==> src/rtl/lsu_mem_seq.sv <==
// Load/store sequencer: one request at a time, 64-bit accesses split into two 32-bit beats.
// Optional alignment check enabled by defining LSU_ALIGN_CHECK_EN.
module lsu_mem_seq #(
   parameter int unsigned MEM_BYTES = 512
) (
   input  logic        clk,
   input  logic        rst_n,
   input  logic        req_valid,
   output logic        req_ready,
   input  logic        req_we,
   input  logic        req_dbl,
   input  logic        req_unsigned,
   input  logic [63:0] req_addr,
   input  logic [63:0] req_wdata,
   output logic        resp_valid,
   output logic [63:0] resp_rdata,
   output logic        resp_err,
   output logic [63:0] mem_add,
   output logic [63:0] write_data,
   output logic        mem_write,
   output logic        mem_read,
   input  logic [63:0] read_data
);

   localparam logic [1:0] S_IDLE = 2'd0;
   localparam logic [1:0] S_ACC0 = 2'd1;
   localparam logic [1:0] S_ACC1 = 2'd2;
   localparam logic [1:0] S_RESP = 2'd3;

   logic [1:0]  r_state;
   logic [1:0]  w_next;
   logic        r_we;
   logic        r_dbl;
   logic        r_uns;
   logic        r_err;
   logic [63:0] r_addr;
   logic [63:0] r_wdata;
   logic [31:0] r_lo;
   logic [31:0] r_hi;
   logic        w_accept;
   logic        w_misal;
   logic        w_bad;
   logic [64:0] w_end;
   logic        w_unused_rd;

   assign w_unused_rd = ^read_data[63:32];
   assign w_accept    = req_valid && (r_state == S_IDLE);

   // 65-bit end address so an address near 2^64 cannot wrap into range
   assign w_end = {1'b0, req_addr} + (req_dbl ? 65'd8 : 65'd4);

`ifdef LSU_ALIGN_CHECK_EN
   assign w_misal = (req_addr[1:0] != 2'b00);
`else
   assign w_misal = 1'b0;
`endif

   assign w_bad = (w_end > 65'(MEM_BYTES)) || w_misal;

   always_ff @(posedge clk or negedge rst_n) begin
      if (!rst_n) r_state <= S_IDLE;
      else        r_state <= w_next;
   end

   // Next state and state-decoded outputs; memory strobes vanish with the state on reset
   always_comb begin
      w_next     = r_state;
      req_ready  = 1'b0;
      resp_valid = 1'b0;
      resp_err   = 1'b0;
      resp_rdata = 64'd0;
      mem_add    = 64'd0;
      write_data = 64'd0;
      mem_write  = 1'b0;
      mem_read   = 1'b0;
      case (r_state)
         S_IDLE: begin
            req_ready = 1'b1;
            if (w_accept) w_next = w_bad ? S_RESP : S_ACC0;
         end
         S_ACC0: begin
            mem_add    = r_addr;
            write_data = {32'd0, r_wdata[31:0]};
            mem_write  = r_we;
            mem_read   = !r_we;
            w_next     = r_dbl ? S_ACC1 : S_RESP;
         end
         S_ACC1: begin
            mem_add    = r_addr + 64'd4;
            write_data = {32'd0, r_wdata[63:32]};
            mem_write  = r_we;
            mem_read   = !r_we;
            w_next     = S_RESP;
         end
         S_RESP: begin
            resp_valid = 1'b1;
            resp_err   = r_err;
            if (!r_err && !r_we) begin
               if (r_dbl)      resp_rdata = {r_hi, r_lo};
               else if (r_uns) resp_rdata = {32'd0, r_lo};
               else            resp_rdata = {{32{r_lo[31]}}, r_lo};
            end
            w_next = S_IDLE;
         end
         default: w_next = S_IDLE;
      endcase
   end

   always_ff @(posedge clk or negedge rst_n) begin
      if (!rst_n) begin
         r_we    <= 1'b0;
         r_dbl   <= 1'b0;
         r_uns   <= 1'b0;
         r_err   <= 1'b0;
         r_addr  <= 64'd0;
         r_wdata <= 64'd0;
         r_lo    <= 32'd0;
         r_hi    <= 32'd0;
      end else begin
         if (w_accept) begin
            r_we    <= req_we;
            r_dbl   <= req_dbl;
            r_uns   <= req_unsigned;
            r_err   <= w_bad;
            r_addr  <= req_addr;
            r_wdata <= req_wdata;
         end
         if ((r_state == S_ACC0) && !r_we) r_lo <= read_data[31:0];
         if ((r_state == S_ACC1) && !r_we) r_hi <= read_data[31:0];
      end
   end

endmodule

==> config.mk <==
export PLATFORM = asap7
export DESIGN_NAME = lsu_mem_seq
export DESIGN_NICKNAME = d
export VERILOG_FILES = /design/src/rtl/lsu_mem_seq.sv
export SDC_FILE = /design/constraint.sdc
export NUM_CORES = 1
export LEC_CHECK = 0
export ABC_AREA = 0
export BUFFER_PORTS_ARGS = -buffer_cell BUFx2_ASAP7_75t_R
export CAP_MARGIN = 15
export CORE_ASPECT_RATIO = 2
export CORE_UTILIZATION = 55
export CORNER = BC
export DETAILED_ROUTE_END_ITERATION = 8
export HOLD_SLACK_MARGIN = 15.0
export MAX_ROUTING_LAYER = M5
export PLACE_DENSITY = 0.86
export SLEW_MARGIN = 10
export SYNTH_ARGS = -nofsm -noshare
export SYNTH_HDL_FRONTEND = slang
export SYNTH_SLANG_ARGS = --single-unit
==> constraint.sdc <==
# times in ps, capacitances in fF
create_clock -name clk -period 366 [get_ports clk]
set_input_delay 0 -clock clk [delete_from_list [all_inputs] [get_ports clk]]
set_output_delay 0 -clock clk [all_outputs]
set_load 5 [all_outputs]
==> results of run 1 <==
[what timing repair did]
action | 4_1_cts | 5_1_grt
setup buffers | 20 | 21
setup endpoints to repair | 14 | 14
resized for setup | 5 | 2
hold buffers | 416 | 501
pin swaps | 2 | 16
endpoints found under the hold margin | 283 | 225
[flip-flops by register name, summed over array words and instances (netlist names)]
signal and flops:
r_state 2, r_dbl 1, r_uns 1, r_addr 64, r_we 1, r_hi 32, r_wdata 64, r_err 1
r_lo 32
[power groups by stage]
stage	Clock [mW]	Combinational, mW	Sequential (mW)
after detailed placement	0	2.54	1.90
after CTS	0.889	2.98	1.84
final	0.904	3.52	1.90
after global placement	0	2.52	1.89
after global routing	0.922	3.57	1.91
after floorplan	0	2.12	1.80
[cells in the mapped netlist, types with 2 or more instances]
cell type and number:
AOI21x1 5, INVx1 31, BUFx6f 3, OA22x2 3
AND3x1 66, OAI21x1 12, NAND2x1 26, NOR2x1 280
AOI211x1 3, OA21x2 34, AO21x1 213, OA211x2 11
OR3x1 43, AND5x1 20, BUFx4f 2, AND2x2 49
OR2x2 15, AND5x2 4, DFFASRHQNx1 198, NOR3x1 3
OR5x1 16, OR4x1 30, XOR2x2 30, AND4x1 62
BUFx3 5, NAND3x1 8, OAI22x1 36, BUFx2 114
XNOR2x2 27
[through the flow]
stage	util [%]	std cells	hold slack, ps	cell area [um2]	TNS [ps]
floorplan	-	1588	-16.9	196	0
global placement	65.3	2010	14.7	219	0
detailed placement	65.3	2010	14.8	219	0
CTS	77.5	2478	-47.1	261	0
global route	89.0	3000	-2.74	299	-38.0
finish	89.0	3000	-1.39	299	-4.61
[critical path, stage by stage, from the launching register on]
cell and delay, ps:
DFFASRHQNx1 49, OR4x1 32, OR4x2 39, OR4x2 43, OR5x1 45, OR4x1 34, XOR2x2 27, AND2x2 14
BUFx2 19
[cell usage in the layout, fill, tap and decap left out, drive strengths merged, types with 11 or more instances in the layout]
master,count
BUF,1331
NOR2,280
AO21,213
DFFASRHQN,198
TIEHI,198
AND3,67
AND4,63
AND2,50
OR3,44
OAI22,36
INV,36
OA21,34
TIELO,32
OR4,31
XOR2,30
XNOR2,28
NAND2,26
AND5,24
OR5,16
OR2,15
OAI21,12
OA211,11
[final timing paths]
| path | to | depth (start not counted) |
|---|---|---|
| worst min register to register | r_hi[15]$_DFFE_PN0P_ | 2 |
| worst max register to register | r_addr[13]$_DFFE_PN0P_ | 5 |
| worst max-delay path | mem_add[55] | 8 |
| worst min-delay path | r_addr[32]$_DFFE_PN0P_ | 5 |
| min in group asynchronous | r_addr[47]$_DFFE_PN0P_ | 6 |
| max in group asynchronous | r_hi[25]$_DFFE_PN0P_ | 6 |
[layout make-up]
cell class                 instances  area (um2)  share of cell area [%]
tap                              192        5.60                    1.87
sequential                       198        75.1                    25.1
tie                              230        10.1                    3.36
timing repair buffer            1312        97.1                    32.5
inverter                          31        1.36                   0.454
multi-input combinational       1005         101                    33.7
clock buffer                      19        5.77                    1.93
clock inverter                    13        3.21                    1.07
[layer usage]
layer | vias to the layer above | global-route usage [%]
M1 | 7382 | -
M2 | 11286 | 39.1
M3 | 3499 | 34.7
M4 | 511 | 6.63
M5 | 0 | 4.79
M6 | 0 | -
M7 | - | -
[kinds of logic after synthesis]
logic type                after synthesis
DFF                                   198
AOI/OAI and AO/OA                     320
and+or+nand+nor                       627
other                                   2
xor gates and xnor gates               58
buffers and inverters                 155
==> run summary, run 1 <==
STA classifies the critical path endpoint as an output port. The run gives 5 as the first-pass iteration count of the detailed router. For the total inserted antenna cells, the log shows 0.

The run gives 96 as the number of cell rows. The tools report the count of fill cells added during filler insertion as 1015. STA classifies the critical path startpoint as a flip-flop. The area fraction in compound gates after synthesis is 17.2%, and the achievable frequency is 2710 MHz.

The run gives 5 as the final hold violation count. Between clock sinks in the finished design, the worst skew comes to 9.70 ps. The sequential cell area fraction in the yosys report was 40.3%; the total routing usage reported by global routing was 22.6%. For the number of remaining DRC errors, the log shows 0. In this run, the clock network consumes 14.3% of the power.

For the total length of routed wires, the log shows 8430 um. The number of levels the H-tree was split into is 4. The total area inside the core boundary comes to 336 um2. In the final routing, the length of wire on M2 measures 2100 um. The logs give -3.20 ps for the setup slack of the critical path after layout and 96 ps for the setup slack of the worst register-to-register path. The x dimension of the die was 15.0 um. The analysis attributes to net switching a power of 2.76 mW. The smallest hold slack was -1.39 ps. In this run the critical register-to-register path is launched from r_state[1]$_DFFE_PN0P_. The run gives 4 as the setup violation total in the final timing report. Switching power as a share of total power: 43.6%.

For this run, the leading register cell type out of synthesis is DFFASRHQNx1. The max capacitance violation total was 0; the maximum buffer depth of the clock tree was 2. Pin placement for this block handled 395 I/O pins. The detailed router used layers up to and including M5. Entering global routing, the biggest net connects 90 pins. The final-report max-slew violation count was 0. The tools report the initial cell density of the core as 55.5%.

In this run the worst path has a maximum fanout of 7. For this block, the via count after detailed routing is 22678. Port buffering added 330 buffers. The run finished, with violations left. For the worst setup path, the data required time is 366 ps. Registers are responsible for 30.1% of the overall power. The area of the mapped netlist is 186 um2. The first-pass GRT wire length came out at 9260 um. For the number of instances in the synthesized netlist, the log shows 1360. Measured against its own limit, the worst slew margin works out to 31.4%. The number of DRC markers in iteration 0 came out at 847. The tools report the share of total power in combinational logic as 55.6%.

The layout overhead on the synthesized area was 60.3%. The run gives 16607 as the via count of the first global-routing pass. The tools report the root buffer cell as BUFx8. The tools report the launch point of the worst path as r_addr[14]$_DFFE_PN0P_. The average vias per placed instance was 7.56. At the placement stage, the worst setup path has a slack of 41.1 ps. After detailed routing, the M4 layer carries 1620 um of wire. By area the synthesized netlist is led by DFFASRHQNx1 (40%), NOR2x1 (13%), AO21x1 (10%), BUFx2 (4.5%), AND4x1 (3.4%).

Area fraction in and, or, nand and nor cells after synthesis: 31.7%. The final total power is 6.33 mW, and the wire length on M3 is 4220 um. The largest area contributor in the netlist is DFFASRHQNx1. The power density normalized to cell area works out to 21200 nW/um2. Counting the buffers created by CTS gives 17. Dividing the detail-routed wire length by the instance count gives 2.81 um. The detail route stage leaves a number of antenna-violating nets equal to 0. The area share of the largest cell type after synthesis is 40.3%, and the cell internal power dissipation is 3.57 mW. For this run the aggregate overflow at the end of global routing stands at 0. After synthesis, the largest family of logic cells by area is simple AND/OR/NAND/NOR gates. The die covers 421 um2. The congestion estimate from routability-driven global placement came to 0.704. Startpoint of the worst hold path: req_addr[32]. Summed over all nets, the half-perimeter wirelength after detailed placement is 3660 um. The tree built by TritonCTS fans out to 198 sinks. For the worst-skew pair, the clock arrives at the later sink with an insertion delay of 65 ps.

Dividing the synthesized area by the synthesized cell count gives 0.137 um2. The die boundary height came out at 28.0 um. Of all flip-flops after synthesis, the portion carrying an async set or reset was 100%. In this run the static leakage power is 158 nW. The critical path is of the reg2out type.

The final critical path takes up 101% of the cycle. In the final layout, the share of cells above drive strength 1 is 54.6%. The final period demand of the worst path works out to 369 ps. The clock transition at the register clock pins on the worst setup and hold paths after CTS was 14 ps.

The checks that failed: hold timing, setup timing. The count of different cell masters after synthesis was 40; the number of flip-flops and latches in the synthesized netlist was 198. For the total number of yosys warnings, the log shows 1. Class of the most critical hold timing path: in2reg. Data on the critical path arrives at its endpoint at 369 ps. Summing the areas of all xor and xnor instances in the mapped netlist gives 5.00% of the synthesized area.

For the pin with the worst max-slew slack, the measured transition is 220 ps. TritonCTS built the clock tree. Summing the areas of all fa, ha and maj instances in the mapped netlist gives 0% of the synthesized area.

Across the VDD grid, the largest voltage drop is 8.94 mV. The final-stage net count was 2993.
(Power assumes the default switching activity.)
==> inputs of run 2 (changes only) <==
Settings changed: SETUP_SLACK_MARGIN set to 50.0.
==> run 2 against run 1 <==
Sequential share of layout area down 0.61 points. Count of clock-buffer cells in the layout unchanged. The flow finishes with violations (hold timing). Sequential cell count unchanged. Non-clock buffer count up 54. Wire length up 6.9%. Worst setup slack better by 7.8 ps. Register-to-register slack about the same. Core utilization up 2.2 points. Combinational power up 6.0%. Critical path depth up 1.
==> run summary, run 2 (synthesis gave the netlist of run 1 again) <==
For the worst-skew pair, the clock arrives at the later sink with an insertion delay of 61 ps. The setup slack of the worst register-to-register path came out at 97 ps. Headroom to the max-slew limit came out at 16.6%. The setup violation total in the final timing report is 0, and the number of DRC markers in iteration 0 is 965. In this run the static leakage power is 169 nW. After global routing the overflow that remains totals 0.

The tools report the die outline area as 421 um2. The number of clock buffers added by TritonCTS is 17. The number of remaining DRC errors came out at 0. The final instance area is 306 um2, and the count of fill cells added during filler insertion is 911. The number of port buffers came out at 330. The non-filler instance count after layout came out at 3054. In this run the number of H-tree levels came out at 4. The net count of the finished layout is 3047. In this run the standard cell core region covers 336 um2. The library cell used most frequently in the layout, excluding fill and tap cells, is BUFx2.

X dimension of the die: 15.0 um. The checks that failed: hold timing. In the global route stage, overall resource usage came out at 23.1%.

The final total power was 6.54 mW; the maximum fanout count along the critical path was 6. The worst setup path is captured at an output port. In this run the remaining antenna-violating nets after routing total 0. At the worst endpoint, the required time is 366 ps. The average vias per placed instance works out to 7.71. Setup repair after global routing could not meet its margin everywhere. Achievable frequency: 2770 MHz. The run gives 9460 um as the first-pass GRT wire length. For the pin with the worst max-slew slack, the measured transition is 267 ps. The smallest hold slack was -0.776 ps; the via count of the first global-routing pass was 16882.

The combined buffer and inverter count along the critical path was 1. TritonCTS built the clock tree. After detailed routing, the average wire length per cell comes to 2.95 um.

For this design, the sink count on the clock tree is 198. The total length of routed M4 wires is 1700 um. In this design, the largest share of critical-path delay is due to simple AND/OR/NAND/NOR gates. The post-route setup TNS was 0 ps. Total length of routed wires: 9020 um. The die is 28.0 um tall. In this run the cell area measured after placement is 219 um2. The run gives 90 as the largest net degree at the start of global routing.

The class of the most critical hold timing path was in2reg. The worst path uses 98.7% of the clock period. In the final routing, the length of wire on M2 measures 2180 um. The run gives 1 as the final hold violation count. The delay of the slowest cell on the worst path came out at 46 ps.

In the final layout, the registers with the most flip-flops are r_addr (64), r_wdata (64). The run gives 2010 as the number of placed cells counting well taps. The utilization after layout was 91.2%. The tools report the type of element launching the critical path as a flip-flop.

For this configuration, the core starts out at a cell density of 55.5%. The run finished, with violations left. For this design, the slowest cell found on the critical path is DFFASRHQNx1.

The logs give 4540 um for the wire length on M3 and 0 for the total inserted antenna cells. Clock skew on the completed layout was measured at 6.44 ps. The layout overhead on the synthesized area works out to 64.3%. The tree is rooted in a BUFx8. The critical path goes through OR4x1 -> OR4x2 -> OR4x2 -> OR3x1 -> OR3x1 -> OR4x1 -> XOR2x2 -> AND2x4 -> BUFx6f.

395 I/O pins were placed. Routability-driven placement finished with a final weighted congestion of 0.704. For this design the ratio of total power to cell area is 21300 nW/um2.

The number of cell rows was 96; the total vias in the final route was 23546. Across the run, the number of max-cap violations was 0. In the layout the commonest cells are BUFx2 (1220), NOR2x1 (280), AO21x1 (213), DFFASRHQNx1 (198), TIEHIx1 (198). For the worst setup path, the data arrival time is 361 ps. Clock-pin slew was measured on the worst setup and hold paths at 13 ps. Peak ir drop on the vdd network: 7.71 mV. First-pass iteration count of the detailed router: 5.

The final period demand of the worst path was 361 ps; the final-report max-slew violation count was 0. The post-route netlist has 55.5% of its cells at a drive strength greater than 1. The kind of critical path was reg2out.

Once detailed placement completed, the half-perimeter wirelength came to 3660 um. The maximum buffer depth of the clock tree came out at 2.
[run 2: cell types whose count changed in the layout (fill, tap and decap cells not counted)]
cell    before   now
BUFx2     1243  1220
OR3x1       42    41
BUFx3       61   101
BUFx6f       6    43
AND3x4       2     3
AND2x2      49    47
AND3x1      63    62
AND2x4       1     3
OR3x2        2     3
[run 2: layer usage]
layer,part of all wire [%],vias to the layer above,track usage [%]
M5,6.6,0,4.29
M2,24,11713,39.6
M6,0,0,-
M7,0,-,-
M4,19,603,6.88
M3,50,3741,36.2
M1,-,7489,-
[run 2: repair_timing]
action                                  CTS  global route
endpoints found under the setup margin   43            43
pin swaps                                72            39
cloned                                    0             0
gates resized for setup                  95            25
hold endpoints to repair                283           223
hold buffers                            423           510
setup buffers                            62            17
[run 2: worst paths after layout]
path | from | to | cells past startpoint
hold reg to reg | r_hi[1]$_DFFE_PN0P_ | r_hi[1]$_DFFE_PN0P_ | 2
setup reg to reg | r_state[1]$_DFFE_PN0P_ | r_addr[14]$_DFFE_PN0P_ | 5
setup / recovery | r_addr[14]$_DFFE_PN0P_ | mem_add[56] | 9
min in group asynchronous | rst_n | r_addr[45]$_DFFE_PN0P_ | 6
hold / removal | req_addr[43] | r_addr[43]$_DFFE_PN0P_ | 5
max in group asynchronous | rst_n | r_hi[26]$_DFFE_PN0P_ | 6
[run 2: report_power, final]
part | total [mW] | leakage (nW) | internal [mW] | switching (mW)
clock network | 0.914 | 7.27 | 0.493 | 0.421
registers | 1.90 | 22.7 | 1.39 | 0.506
logic | 3.73 | 139 | 1.80 | 1.92
[run 2: worst min-delay path, delay by kind of cell]
| family | cells | cell delay (ps) |
|---|---|---|
| compound gates | 1 | 14 |
| buf+inv | 4 | 58 |
[run 2: layout make-up]
class                   count  area [um2]  share of cell area [%]
flip-flops and latches    198        75.1                    24.5
tie cells                 230        10.1                    3.28
inverters                  31        1.36                   0.442
clock buffers              19        5.77                    1.88
well taps                 192        5.60                    1.83
multi-input cells        1005         101                    33.0
repair buffers           1366         104                    34.0
clock inverters            13        3.21                    1.05
[run 2: stage by stage]
| step | hold slack, ps | setup WS [ps] |
|---|---|---|
| 3_5_place_dp | 14.8 | 41.1 |
| 5_1_grt | -2.87 | -0.569 |
| 4_1_cts | -46.9 | 21.7 |
| 6_report | -0.776 | 4.59 |
| 3_3_place_gp | 14.7 | 43.2 |
| 2_1_floorplan | -16.9 | 71.4 |
==> inputs of run 3 (changes only) <==
Settings changed: MAX_ROUTING_LAYER M5 to not set.
==> run 3 against run 2 <==
The run ends with hold timing, setup timing unresolved. Design area decreased by 0.49%. Core utilization decreased by 0.45 points. Die area is the same. Sequential share of layout area grew 0.12 points.
==> run summary, run 3 (synthesis gave the netlist of run 1 again) <==
The clock tree synthesis step divided the H-tree into 4 levels. Entering global routing, the biggest net connects 66 pins. The logs give 8770 um for the total length of routed wires and -7.12 ps for the setup slack of the critical path after layout. After detailed routing, the wire length on M2 is 2060 um.

The final weighted congestion in routability-driven placement came out at 0.624. For the first-pass GRT wire length, the log shows 9490 um. The logs give 1710 um for the total length of routed M4 wires and 3660 um for the HPWL after detailed placement.

The tools report the CTS buffer count as 17. Headroom to the max-slew limit came out at 35.8%. For this run, the total global-route usage over all layers was measured as 17.7%.

The actual slew at the worst max-slew pin came out at 205 ps. Detailed routing placed a total of 4300 um of wire on M3. The final reports fail on hold timing, setup timing. In the routed layout, each cell is associated on average with a via count of 7.64.

Input and output buffers added on the ports amount to 330. Across the run, the number of max-cap violations was 0. In the finished design, the share of the clock period the worst path needs comes to 102%.

The slowest stage of the critical path is the DFFASRHQNx1 cell. The run gives 0 as the final-report max-slew violation count. Walking the worst path, the cells encountered are OR4x1 -> OR4x2 -> OR4x2 -> OR2x2 -> OR4x1 -> OR3x1 -> XOR2x2 -> AND2x2 -> BUFx3.

Setup violations remaining at the end of the flow were counted as 7. The capture instance of the worst register-to-register path was r_addr[21]$_DFFE_PN0P_. Of all nets on the critical path, the largest fanout is 5. The die outline area was 421 um2; the total vias in the final route was 23252.

Setup repair after global routing could not meet its margin everywhere. The analysis attributes to cell leakage a power of 167 nW. Delay of the slowest cell on the worst path: 54 ps. TritonCTS built the clock tree. The run gives 5 as the final hold violation count. After global routing the overflow that remains totals 0.

The routed design could run at a clock period as short as 373 ps. The clock latency on the worst-skew pair is 63 ps. Peak ir drop on the vdd network: 9.12 mV. Measured along the y axis, the die boundary spans 28.0 um. The end point of the worst hold path is r_addr[17]$_DFFE_PN0P_. The clock tree skew after final layout is 5.95 ps. In the layout the commonest cells are BUFx2 (1220), NOR2x1 (280), AO21x1 (213), DFFASRHQNx1 (198), TIEHIx1 (198). The initial cell density of the core is 55.5%, and the power density normalized to cell area is 21300 nW/um2. The launch point of the worst reg-to-reg path was r_state[0]$_DFFE_PN0P_. Dividing the detail-routed wire length by the instance count gives 2.88 um. The most common cell after layout, fill and taps aside was BUFx2. The run gives 41.3 ps as the worst setup timing slack at the placement stage.

The ratio of cells with drive above 1 in the final layout was 55.3%; the smallest hold slack was -2.66 ps. The largest registers in the layout are r_addr (64), r_wdata (64). In this run the most critical hold path is launched from req_addr[17]. The class of the most critical hold timing path was in2reg. The clock sink count was 198; the layout overhead on the synthesized area was 63.5%. For the via count of the first global-routing pass, the log shows 17030. The total inserted antenna cells is 0, and the x dimension of the die is 15.0 um. The run finished, with violations left.

Kind of end point of the critical path: an output port. The final layout contains 3036 nets. The number of cells on the worst reg-to-reg path was 6; the first-pass iteration count of the detailed router was 6. The worst path required time is 366 ps.

The data arrival at the endpoint of the critical path came out at 373 ps. The detail route stage leaves a number of antenna-violating nets equal to 0. The number of DRC markers in iteration 0 is 756, and the clock transition at the register clock pins on the worst setup and hold paths after CTS is 17 ps.

The total area inside the core boundary comes to 336 um2. Achievable frequency: 2680 MHz. Pin placement for this block handled 395 I/O pins. After floorplanning, the core was divided into 96 placement rows.

The maximum buffer depth of the clock tree is 2. After detailed routing, the number of remaining DRC violations is 0. The kind of critical path was reg2out. Root buffer cell: BUFx8. Across all register-to-register paths, the minimum setup slack is 118 ps. The worst hold path passes through 5 cells.

STA classifies the critical path startpoint as a flip-flop.
[run 3: worst max-delay path: cells and delay by family, from the launching register on]
| kind | cells | cell delay [ps] |
|---|---|---|
| AND/OR/NAND/NOR | 7 | 205 |
| flip-flops | 1 | 54 |
| XOR/XNOR | 1 | 29 |
| buffers and inverters | 1 | 17 |
[run 3: worst max-delay path by stage]
stage	startpoint	endpoint	slack [ps]	depth (start not counted)
floorplan	r_addr[9]$_DFFE_PN0P_	mem_add[56]	71	8
global placement	r_addr[9]$_DFFE_PN0P_	mem_add[56]	43	9
detailed placement	r_addr[9]$_DFFE_PN0P_	mem_add[56]	41	9
CTS	r_addr[13]$_DFFE_PN0P_	mem_add[55]	17	8
global route	r_addr[11]$_DFFE_PN0P_	mem_add[56]	-5	9
finish	r_addr[12]$_DFFE_PN0P_	mem_add[54]	-7	9
[run 3: area by class of cell]
type / count / area, um2
Clock inverter: 14 / 3.32
Multi-Input combinational cell: 1005 / 101
Timing Repair Buffer: 1355 / 103
Tap cell: 192 / 5.60
Fill cell: 857 / 31.0
Sequential cell: 198 / 75.1
Clock buffer: 18 / 5.48
Tie cell: 230 / 10.1
Inverter: 31 / 1.36
[run 3: power breakdown]
group | leakage, nW | internal (mW) | switching [mW] | total (mW)
registers | 22.7 | 1.39 | 0.505 | 1.90
clock network | 7.06 | 0.471 | 0.424 | 0.895
logic | 137 | 1.81 | 1.90 | 3.71
[run 3: through the flow]
stage / setup TNS [ps] / cells / total power [mW] / util, % / area, um2
after floorplan: 0 / 1588 / 3.92 / - / 196
after global placement: 0 / 2008 / 4.40 / 65.3 / 219
after detailed placement: 0 / 2008 / 4.43 / 65.3 / 219
after CTS: 0 / 2518 / 5.81 / 79.1 / 266
after global routing: -13.1 / 3043 / 6.57 / 90.8 / 305
final: -20.9 / 3043 / 6.50 / 90.8 / 305
[run 3: repair_timing]
item / CTS / global route
gates cloned: 0 / 0
hold buffers: 420 / 508
resized for setup: 83 / 28
endpoints found under the hold margin: 396 / 138
endpoints found under the setup margin: 48 / 42
setup buffers: 58 / 17
pin swaps: 63 / 31
[run 3: per-layer routing]
layer	share of wire (%)	track usage [%]	vias to the layer above
M7	0.40	0	-
M6	0.10	0	14
M5	7.5	4.93	24
M4	19	7.56	619
M3	49	36.1	3660
M2	24	38.7	11467
M1	-	-	7468
